===== src/rtl/pc_seq_pkg.sv =====
// Shared types and constants for the fetch PC sequencer.
package pc_seq_pkg;

    localparam int unsigned DEFAULT_XLEN         = 32;
    localparam logic [31:0] DEFAULT_RESET_VECTOR = 32'h0000_0000;
    localparam int unsigned INSTR_BYTES          = 4;

    typedef enum logic [1:0] {
        IDLE  = 2'd0,
        REQ   = 2'd1,
        HOLD  = 2'd2,
        DRAIN = 2'd3
    } pc_seq_state_e;

endpackage


===== src/rtl/pc_seq_perf.sv =====
// Free-running event counters for the fetch sequencer; each wraps silently at 2^32.
module pc_seq_perf (
    input  logic        clk,
    input  logic        rst,
    input  logic        fetch_evt,
    input  logic        stall_evt,
    input  logic        flush_evt,
    output logic [31:0] perf_fetch_cnt,
    output logic [31:0] perf_stall_cnt,
    output logic [31:0] perf_flush_cnt
);

    logic [31:0] fetch_cnt_q, fetch_cnt_d;
    logic [31:0] stall_cnt_q, stall_cnt_d;
    logic [31:0] flush_cnt_q, flush_cnt_d;

    always_comb begin
        fetch_cnt_d = fetch_cnt_q + {31'd0, fetch_evt};
        stall_cnt_d = stall_cnt_q + {31'd0, stall_evt};
        flush_cnt_d = flush_cnt_q + {31'd0, flush_evt};
    end

    always_ff @(posedge clk or posedge rst) begin
        if (rst) begin
            fetch_cnt_q <= '0;
            stall_cnt_q <= '0;
            flush_cnt_q <= '0;
        end else begin
            fetch_cnt_q <= fetch_cnt_d;
            stall_cnt_q <= stall_cnt_d;
            flush_cnt_q <= flush_cnt_d;
        end
    end

    assign perf_fetch_cnt = fetch_cnt_q;
    assign perf_stall_cnt = stall_cnt_q;
    assign perf_flush_cnt = flush_cnt_q;

endmodule


===== src/rtl/pc_sequencer.sv =====
// Fetch PC sequencer: issues imem requests, buffers one instruction for decode, applies traps/redirects.
// Optional performance counters are built when PC_SEQ_PERF_EN is defined.
module pc_sequencer
    import pc_seq_pkg::*;
#(
    parameter int unsigned     XLEN         = DEFAULT_XLEN,
    parameter logic [XLEN-1:0] RESET_VECTOR = XLEN'(DEFAULT_RESET_VECTOR)
) (
    input  logic            clk,
    input  logic            reset,
    output logic            imem_req,
    output logic [XLEN-1:0] imem_addr,
    input  logic            imem_ack,
    input  logic [31:0]     imem_rdata,
    output logic            fetch_valid,
    output logic [XLEN-1:0] fetch_pc,
    output logic [31:0]     fetch_instr,
    input  logic            stall,
    input  logic            redirect_valid,
    input  logic [XLEN-1:0] redirect_target,
    input  logic            trap_valid,
    input  logic [XLEN-1:0] trap_vector,
    output logic            misaligned_exc,
`ifdef PC_SEQ_PERF_EN
    output logic [31:0]     perf_fetch_cnt,
    output logic [31:0]     perf_stall_cnt,
    output logic [31:0]     perf_flush_cnt,
`endif
    output pc_seq_state_e   dbg_state
);

    localparam logic [XLEN-1:0] STEP       = XLEN'(INSTR_BYTES);
    localparam logic [XLEN-1:0] ALIGN_MASK = ~(STEP - XLEN'(1));

    pc_seq_state_e   state_q, state_d;
    logic [XLEN-1:0] pc_q, pc_d;
    logic [XLEN-1:0] drain_addr_q, drain_addr_d;
    logic [XLEN-1:0] fetch_pc_q, fetch_pc_d;
    logic [31:0]     fetch_instr_q, fetch_instr_d;
    logic            fetch_valid_q, fetch_valid_d;
    logic            misaligned_q, misaligned_d;

    logic            redir_misaligned;
    logic            take_redir;
    logic            flush;
    logic [XLEN-1:0] flush_target;

    // Memory handshake: a request (imem_req=1) holds its address until the cycle imem_ack is seen;
    // that cycle completes it. Decode takes the buffered word in any cycle with fetch_valid && !stall.
    always_comb begin
        imem_req  = 1'b0;
        imem_addr = pc_q;
        case (state_q)
            REQ:     imem_req = 1'b1;
            HOLD:    imem_req = !stall;
            DRAIN: begin
                imem_req  = 1'b1;
                imem_addr = drain_addr_q;
            end
            default: imem_req = 1'b0;
        endcase
    end

    always_comb begin
        state_d       = state_q;
        pc_d          = pc_q;
        drain_addr_d  = drain_addr_q;
        fetch_pc_d    = fetch_pc_q;
        fetch_instr_d = fetch_instr_q;
        fetch_valid_d = fetch_valid_q;

        redir_misaligned = (redirect_target & ~ALIGN_MASK) != '0;
        take_redir       = redirect_valid && !trap_valid && !redir_misaligned;
        misaligned_d     = redirect_valid && !trap_valid && redir_misaligned;
        flush            = trap_valid || take_redir;
        flush_target     = trap_valid ? (trap_vector & ALIGN_MASK) : redirect_target;

        if (flush) begin
            pc_d          = flush_target;
            fetch_valid_d = 1'b0;
            // An unacknowledged request must still complete; its data is dropped in DRAIN.
            if (state_q == DRAIN) begin
                state_d = imem_ack ? REQ : DRAIN;
            end else if (imem_req && !imem_ack) begin
                state_d      = DRAIN;
                drain_addr_d = imem_addr;
            end else begin
                state_d = REQ;
            end
        end else begin
            case (state_q)
                IDLE: state_d = REQ;
                REQ: begin
                    if (imem_ack) begin
                        fetch_instr_d = imem_rdata;
                        fetch_pc_d    = pc_q;
                        fetch_valid_d = 1'b1;
                        pc_d          = pc_q + STEP;
                        state_d       = HOLD;
                    end
                end
                HOLD: begin
                    if (!stall) begin
                        if (imem_ack) begin
                            fetch_instr_d = imem_rdata;
                            fetch_pc_d    = pc_q;
                            fetch_valid_d = 1'b1;
                            pc_d          = pc_q + STEP;
                        end else begin
                            fetch_valid_d = 1'b0;
                            state_d       = REQ;
                        end
                    end
                end
                DRAIN: begin
                    if (imem_ack) begin
                        state_d = REQ;
                    end
                end
                default: state_d = IDLE;
            endcase
        end
    end

    always_ff @(posedge clk or posedge reset) begin
        if (reset) begin
            state_q       <= IDLE;
            pc_q          <= RESET_VECTOR;
            drain_addr_q  <= RESET_VECTOR;
            fetch_pc_q    <= RESET_VECTOR;
            fetch_instr_q <= '0;
            fetch_valid_q <= 1'b0;
            misaligned_q  <= 1'b0;
        end else begin
            state_q       <= state_d;
            pc_q          <= pc_d;
            drain_addr_q  <= drain_addr_d;
            fetch_pc_q    <= fetch_pc_d;
            fetch_instr_q <= fetch_instr_d;
            fetch_valid_q <= fetch_valid_d;
            misaligned_q  <= misaligned_d;
        end
    end

    assign fetch_valid    = fetch_valid_q;
    assign fetch_pc       = fetch_pc_q;
    assign fetch_instr    = fetch_instr_q;
    assign misaligned_exc = misaligned_q;
    assign dbg_state      = state_q;

`ifdef PC_SEQ_PERF_EN
    pc_seq_perf u_perf (
        .clk            (clk),
        .rst            (reset),
        .fetch_evt      (fetch_valid_q && !stall),
        .stall_evt      (fetch_valid_q && stall),
        .flush_evt      (flush),
        .perf_fetch_cnt (perf_fetch_cnt),
        .perf_stall_cnt (perf_stall_cnt),
        .perf_flush_cnt (perf_flush_cnt)
    );
`endif

endmodule


===== config.mk =====
export PLATFORM = ihp-sg13g2
export DESIGN_NAME = pc_sequencer
export DESIGN_NICKNAME = d
export VERILOG_FILES = /design/src/rtl/pc_seq_pkg.sv /design/src/rtl/pc_seq_perf.sv /design/src/rtl/pc_sequencer.sv
export SDC_FILE = /design/constraint.sdc
export NUM_CORES = 1
export LEC_CHECK = 0
export BUFFER_PORTS_ARGS = -buffer_cell sg13g2_buf_2
export CAP_MARGIN = 20
export CORE_ASPECT_RATIO = 0.75
export CORE_MARGIN = 20
export CORE_UTILIZATION = 27
export CTS_CLUSTER_SIZE = 5
export DETAILED_ROUTE_END_ITERATION = 8
export GPL_ROUTABILITY_DRIVEN = 0
export PLACE_DENSITY = 0.5
export SETUP_SLACK_MARGIN = 0.1
export SLEW_MARGIN = 20
export SYNTH_ARGS = -nofsm -noshare
export SYNTH_HDL_FRONTEND = slang
export SYNTH_HIERARCHICAL = 1
export SYNTH_SLANG_ARGS = --single-unit

===== constraint.sdc =====
create_clock -name clk -period 4.2 [get_ports clk]
set_clock_uncertainty 0.1 [all_clocks]
set_input_delay 0.84 -clock clk [delete_from_list [all_inputs] [get_ports clk]]
set_output_delay 0.84 -clock clk [all_outputs]
set_load 0.02 [all_outputs]

==> impl_metrics.tcl, run 1 <==
set metrics [dict create \
    rows 46 \
    drv_cap 0 \
    clk_latency_ns 0.37 \
    rsz0062_at_grt "no" \
    grt_max_degree 17 \
    grt_pass1_vias 5196 \
    grt_pass1_wl_microns 40100 \
    avgSynthCellArea_sq_um 21.9 \
    ys_ff_latch 128 \
    cts-root-buf "buf_8" \
    antenna_found_initial 0 \
    synth_cell_type_count 30 \
    worstMarginPinSlew_ns 0.655 \
    critPathLaunchType "register" \
    violations "max-fanout violations" \
    drt_first_pass_iters 4 \
    cts_hold_buf 0 \
    dpl.hpwl_microns 21100 \
    cts_buffers 49 \
    wl_per_cell_microns 34.5 \
    tns_ns 0 \
    synth_area_sq_mm 0.0114 \
    p_per_area_mw_per_mm2 328 \
    outcome "complete, but fails checks" \
    cp_data_arrival_time_ns 1.63 \
    drive_above_1_share 0.329 \
    yosys.area.top_type "dfrbpq_1" \
    grt_overflow 0 \
    fp.dieW_microns 278 \
    postCtsSetupBuffers 0 \
    tritoncts "built" \
    dieArea_sq_mm 0.0606 \
    setup_violations 0 \
    drc 0 \
    drt.antenna.violating_nets 0 \
    drv_fanout 1 \
    netlist_top_cells_count "150 x mux2_1, 128 x dfrbpq_1, 35 x nor2_1" \
    stdcell_count 773 \
    min_path_type "register to register" \
    post_cts_resized 0 \
    max_clock_freq_mhz 390 \
    cts_max_level 5 \
    synth_top_area_share 0.548 \
    slew_headroom 0.739 \
    hold_viol_final 0 \
    yosysMostFrequentCell "mux2_1" \
    drt_iter0_drc 154 \
    cts.clk_slew.worst_paths_ns 0.02 \
    fillers 2613 \
    yosysSeqAreaShare 0.548 \
    path_max_fanout 8 \
    finalCritPeriodShare 0.611 \
    pin_count 203 \
    fin_area_sq_mm 0.0146 \
    synthToLayoutAreaGrowth_pct 27.5 \
    postRouteWirelength_microns 26600 \
    taps 0 \
    hold_slack_ns 0.171 \
    core_sq_mm 0.0412 \
    port_buffers 198 \
    dp_cells 724 \
    layout_min_cycle_time_ns 2.57 \
    grt_usage 0.0585 \
    clk_path_buf_depth 3 \
    synth-main-ff-cell "dfrbpq_1" \
    cp.required_ns 3.26 \
    cts.sinks 128 \
    placed_area_sq_mm 0.0131 \
    layout.nets 877 \
    ys_warn_count 3 \
    critical_path_class "register to primary output" \
    viasPerCell 5.87 \
    irDropWorstVdd_mv 2.65 \
    leakage_nw 1770 \
    insertedDiodeCount 0 \
    synthCells 523 \
    synthTopCellsByArea "dfrbpq_1 55%, mux2_1 24%, xor2_1 2.7%" \
    start_util 0.277 \
    die_h_microns 218 \
    final-max-slew-violation-count 0 \
    num_vias 4541 \
    critPathCaptureType "primary output" \
]
## critical path: stages, from the launching register on
cell and delay [ns]:
dfrbpq_1 0.22, nand2_1 0.15, buf_1 0.27, buf_1 0.28, mux2_1 0.22, buf_2 0.11
## flip-flops by register name, summed over array words and instances (netlist names)
name	count
drain_addr_q	32
fetch_instr	32
fetch_pc	30
pc_q	30
dbg_state	2
fetch_valid	1
misaligned_exc	1
## path summary, 6_finish.rpt
kind                                 startpoint               to  slack [ns]  depth (start not counted)
worst max-delay path               dbg_state[0]    imem_addr[14]        1.63                          5
worst min-delay path            drain_addr_q[1]  drain_addr_q[1]        0.17                          1
worst max register to register          pc_q[2]         pc_q[30]        1.91                          7
worst min register to register  drain_addr_q[1]  drain_addr_q[1]        0.17                          1
max in group asynchronous                 reset  drain_addr_q[3]        2.35                          6
min in group asynchronous                 reset  fetch_instr[15]        0.82                          3
## power by group
group,switching [mW],total [mW],internal (mW)
combinational,0.460,0.922,0.462
sequential,0.156,2.28,2.13
clock,0.453,1.58,1.13
## per-layer routing
layer / vias to the layer above / track usage / wire [microns]
Metal1: 2423 / - / -
Metal2: 2103 / 0.142 / 14800
Metal3: 15 / 0.0963 / 11800
Metal4: 0 / 0 / 39
Metal5: - / 0 / 0
## cell type report
cell class / count / area [sq um] / area share
clock buffer: 49 / 1500 / 0.103
inverter: 6 / 32.7 / 0.00224
multi-input combinational: 331 / 4540 / 0.311
sequential: 128 / 6270 / 0.430
tie: 2 / 14.5 / 0.000995
timing repair buffer: 257 / 2230 / 0.153
## cells in the final DEF (no fill, tap or decap)
| master | instances |
|---|---|
| nor4_1 | 4 |
| nor2_1 | 35 |
| o21ai_1 | 7 |
| nor3_1 | 4 |
| nor2b_1 | 5 |
| xor2_1 | 21 |
| and3_1 | 2 |
| a21oi_1 | 33 |
| dfrbpq_1 | 128 |
| nand2_1 | 13 |
| tielo | 2 |
| inv_1 | 6 |
| buf_2 | 200 |
| buf_1 | 57 |
| and4_1 | 3 |
| nor3_2 | 2 |
| nand2b_1 | 4 |
| mux2_1 | 150 |
| buf_8 | 33 |
| buf_16 | 16 |
| nand4_1 | 14 |
| nand3_1 | 13 |
| xnor2_1 | 8 |
| and3_2 | 2 |
| a221oi_1 | 2 |
| a22oi_1 | 1 |
| and2_1 | 6 |
| nor4_2 | 1 |
| nand3b_1 | 1 |
## stage by stage
step	power (mW)	utilization	setup WS [ns]
2_1_floorplan	2.85	-	0.863
3_3_place_gp	3.22	0.317	1.38
3_5_place_dp	3.24	0.317	1.29
4_1_cts	4.84	0.354	1.58
5_1_grt	4.98	0.354	1.49
6_report	4.79	0.354	1.63
## logic make-up after synthesis
family	after synthesis	synth area share
other	1	0.000634
buffers and inverters	63	0.0542
AO/OA/AOI/OAI	43	0.0352
multiplexers	150	0.238
AND/OR/NAND/NOR	109	0.0871
flip-flops	128	0.548
XOR/XNOR	29	0.0368
Power figures use the tool's default switching activity.
==> inputs of run 2 (changes only) <==
Settings changed: PLACE_DENSITY 0.5 to 0.52.
Clock period 4.2 ns to 2.3 ns, I/O delays scaled along.
==> run 2 against run 1 <==
The flow still finishes with violations (max-fanout violations). Core utilization rose by 0.35 points. Sequential power rose by 82%. Cell area rose by 0.98%.
==> impl_metrics.tcl, run 2 (synthesized netlist as in run 1, its figures left out) <==
set metrics [dict create \
    outcome "complete, but fails checks" \
    violations "max-fanout violations" \
    postCtsSetupBuffers 0 \
    worstMarginPinSlew_ns 0.375 \
    finalWorstSetupSlack_ns 0.294 \
    core_sq_mm 0.0412 \
    min_path_type "input pin to register" \
    final_util 0.357 \
    clk_latency_ns 0.37 \
    switching_share 0.221 \
    taps 0 \
    p_switching_mw 1.93 \
    hold_slack_ns 0.160 \
    p_per_area_mw_per_mm2 592 \
    tns_ns 0 \
    fp.dieW_microns 278 \
    drv_cap 0 \
    dpl.hpwl_microns 20600 \
    synthToLayoutAreaGrowth_pct 28.8 \
    port_buffers 198 \
    start_util 0.277 \
    tritoncts "built" \
    path_max_fanout 8 \
    irDropWorstVdd_mv 5.57 \
    drc 0 \
    cts_max_level 5 \
    placed_area_sq_mm 0.0132 \
    grt_max_degree 17 \
    drv_fanout 1 \
    final-max-slew-violation-count 0 \
    cp.required_ns 1.74 \
    leakage_nw 1760 \
    p_int_mw 6.79 \
    pre_cts_slack_ns 0.332 \
    antenna_found_initial 0 \
    mostFrequentLayoutCells "210 x buf_2, 150 x mux2_1, 128 x dfrbpq_1" \
    drt_iter0_drc 121 \
    pin_count 203 \
    grt_usage 0.0570 \
    postRouteWirelength_microns 26100 \
    final_common_cell "buf_2" \
    num_vias 4481 \
    fillers 2597 \
    setup_violations 0 \
    clock_power_share 0.331 \
    critical_path_class "register to primary output" \
    rsz0062_at_grt "no" \
    critPathCaptureType "primary output" \
    grt_overflow 0 \
    seq_power_share 0.476 \
    insertedDiodeCount 0 \
    layout_min_cycle_time_ns 2.01 \
    rows 46 \
    cp_data_arrival_time_ns 1.45 \
    cts_hold_buf 0 \
    drt_first_pass_iters 4 \
    cts.sinks 128 \
    post_cts_resized 0 \
    max_clock_freq_mhz 499 \
    grt_pass1_wl_microns 38400 \
    hold_viol_final 0 \
    power_frac_comb 0.193 \
    cts.clk_slew.worst_paths_ns 0.02 \
    dp_cells 738 \
    fin_area_sq_mm 0.0147 \
    wl_per_cell_microns 33.2 \
    viasPerCell 5.69 \
    finalCritPeriodShare 0.872 \
    clk_path_buf_depth 3 \
    die_h_microns 218 \
    slew_headroom 0.851 \
    drt.antenna.violating_nets 0 \
    layout.nets 891 \
    drive_above_1_share 0.341 \
    cts_buffers 49 \
    critPathLaunchType "register" \
    stdcell_count 787 \
    power_mw 8.72 \
    dieArea_sq_mm 0.0606 \
    grt_pass1_vias 5080 \
    cts-root-buf "buf_8" \
]
==> run 2: cell type report <==
class	instances	area, sq um	area share
flip-flops and latches	128	6270	0.426
repair buffers	271	2370	0.161
clock buffers	49	1500	0.102
inverters	6	34.5	0.00234
multi-input cells	331	4540	0.308
tie cells	2	14.5	0.000985
==> run 2: critical path, cell delays in order, from the launching register on <==
cell	delay (ns)
dfrbpq_1	0.23
nand2_1	0.21
buf_2	0.20
buf_2	0.17
mux2_1	0.16
buf_2	0.11
==> run 2: power by group through the flow <==
stage | clock network (mW) | logic, mW | registers [mW]
after floorplan | 0 | 0.869 | 4.32
after global placement | 0 | 1.73 | 4.18
after detailed placement | 0 | 1.73 | 4.17
after CTS | 2.94 | 1.73 | 4.16
after global routing | 3.05 | 1.83 | 4.22
final | 2.89 | 1.69 | 4.15
==> run 2: per-layer routing <==
| metal | track usage | routed length (microns) | vias up | part of all wire |
|---|---|---|---|---|
| Metal1 | - | - | 2444 | - |
| Metal2 | 0.137 | 14100 | 2029 | 0.54 |
| Metal3 | 0.0950 | 12000 | 8 | 0.46 |
| Metal4 | 0 | 29 | 0 | 0.0011 |
| Metal5 | 0 | 0 | - | 0 |
==> run 2: final timing paths <==
check	start	end	slack, ns	cells after the start
worst max-delay path	dbg_state[0]	imem_addr[18]	0.29	5
worst min-delay path	redirect_valid	fetch_valid	0.16	2
worst max register to register	pc_q[2]	pc_q[30]	0.49	7
worst min register to register	drain_addr_q[1]	drain_addr_q[1]	0.17	1
max in group asynchronous	reset	pc_q[27]	1.19	5
min in group asynchronous	reset	drain_addr_q[24]	0.28	2
==> inputs of run 3 (changes only) <==
Settings changed: BUFFER_PORTS_ARGS -buffer_cell sg13g2_buf_2 to -buffer_cell sg13g2_buf_4.
==> run 3 against run 2 <==
The run still ends with max-fanout violations unresolved. Worst hold slack got worse by 0.0033 ns. Non-clock buffer count decreased by 3. Fmax increased by 3.7%. Via count increased by 2.6%. Combinational power increased by 18%. Cell area increased by 7.2%. First-iteration DRC count increased by 38%. Critical path depth decreased by 1.
==> impl_metrics.tcl, run 3 (synthesized netlist as in run 1, its figures left out) <==
set metrics [dict create \
    r2r-end "pc_q[30]" \
    r2r_start "pc_q[2]" \
    min_path_cells 3 \
    worstPathBufferInverterCount 2 \
    port_buffers 198 \
    cts.clk_slew.worst_paths_ns 0.02 \
    cts.sinks 128 \
    path_max_fanout 8 \
    cts-root-buf "buf_8" \
    stdcell_count 784 \
    final_common_cell "buf_4" \
    tns_ns 0 \
    start_util 0.277 \
    crit_family "buffers and inverters" \
    postRouteWirelength_microns 27300 \
    clk_latency_ns 0.36 \
    critical_path_class "register to primary output" \
    die_h_microns 218 \
    cts_buffers 49 \
    antenna_found_initial 0 \
    fin_area_sq_mm 0.0158 \
    hold_path_end "misaligned_exc" \
    num_vias 4598 \
    insertedDiodeCount 0 \
    worstMarginPinSlew_ns 0.375 \
    drive_above_1_share 0.334 \
    finalWorstSetupSlack_ns 0.366 \
    irDropWorstVdd_mv 5.94 \
    violations "max-fanout violations" \
    slowest_stage "buf_1" \
    drv_cap 0 \
    setup_violations 0 \
    pin_count 203 \
    min_path_type "input pin to register" \
    grt_usage 0.0599 \
    drv_fanout 1 \
    wl_per_cell_microns 34.8 \
    postCtsSetupBuffers 0 \
    final-max-slew-violation-count 0 \
    drt.antenna.violating_nets 0 \
    p_per_area_mw_per_mm2 573 \
    fp.dieW_microns 278 \
    reg2regPathDepth 7 \
    critPathCaptureType "primary output" \
    slew_headroom 0.851 \
    drc 0 \
    critPathLaunchType "register" \
    rsz0062_at_grt "no" \
    hold_viol_final 0 \
    placed_area_sq_mm 0.0143 \
    leakage_nw 1730 \
    grt_pass1_wl_microns 40700 \
    clk_path_buf_depth 3 \
    cp_cell_sequence "nand2_2, buf_1, mux2_1, buf_4" \
    max_stage_delay_ns 0.25 \
    grt_pass1_vias 5259 \
    core_sq_mm 0.0412 \
    tritoncts "built" \
    hold_path_startpoint "redirect_valid" \
    layout.nets 888 \
    outcome "complete, but fails checks" \
    mostFrequentLayoutCells "200 x buf_4, 150 x mux2_1, 128 x dfrbpq_1" \
    pre_cts_slack_ns 0.335 \
    drt_first_pass_iters 4 \
    finalCritPeriodShare 0.841 \
    grt_overflow 0 \
    drt_iter0_drc 167 \
    dpl.hpwl_microns 21800 \
    rows 46 \
    power_mw 9.05 \
    viasPerCell 5.86 \
    cts_max_level 5 \
    dp_cells 735 \
    cp.required_ns 1.74 \
    multi_input_area_sq_mm 0.00455 \
    cts_hold_buf 0 \
    fillers 2519 \
    register_area_sq_mm 0.00627 \
    max_clock_freq_mhz 517 \
    rrSetupSlack_ns 0.45 \
    dieArea_sq_mm 0.0606 \
    grt_max_degree 17 \
    taps 0 \
    synthToLayoutAreaGrowth_pct 38.0 \
    layout_min_cycle_time_ns 1.93 \
    cp_data_arrival_time_ns 1.37 \
]
run 3: tightest hold or removal path: stages:
cell and delay [ns]:
buf_4 0.06, inv_1 0.03, nor3_1 0.03
run 3: power breakdown:
group	total, mW	internal [mW]	switching, mW
Sequential	4.18	3.88	0.299
Combinational	1.99	1.13	0.853
Clock	2.88	2.06	0.827
run 3: how the worst max path moves through the flow:
stage	from	to	slack [ns]	depth (start not counted)
6_report	dbg_state[0]	imem_addr[21]	0.37	4
4_1_cts	dbg_state[0]	imem_addr[21]	0.15	4
5_1_grt	dbg_state[0]	imem_addr[21]	0.21	4
2_1_floorplan	reset	dbg_state[0]	0.41	1
3_5_place_dp	imem_ack	fetch_instr[21]	0.34	8
3_3_place_gp	imem_ack	fetch_instr[13]	0.39	8
run 3: final cells by class:
type / count / area share
sequential: 128 / 0.397
timing repair buffer: 268 / 0.217
multi-input combinational: 331 / 0.288
inverter: 6 / 0.00218
clock buffer: 49 / 0.0953
tie: 2 / 0.000919
run 3: through the flow:
stage	hold WS, ns	utilization
after floorplan	0.155	-
after global placement	0.168	0.346
after detailed placement	0.168	0.346
after CTS	0.137	0.383
after global routing	0.127	0.383
final	0.157	0.383
run 3: per-layer routing:
| metal | up-vias | wire, microns | part of all wire | global-route usage |
|---|---|---|---|---|
| Metal1 | 2447 | - | - | - |
| Metal2 | 2116 | 15000 | 0.55 | 0.144 |
| Metal3 | 35 | 12200 | 0.45 | 0.0999 |
| Metal4 | 0 | 84 | 0.0031 | 0 |
| Metal5 | - | 0 | 0 | 0 |
run 3: timing repair:
action / in CTS / in global routing
hold endpoints to repair: 0 / 0
gates resized for setup: 0 / 1
setup endpoints to repair: 0 / 15
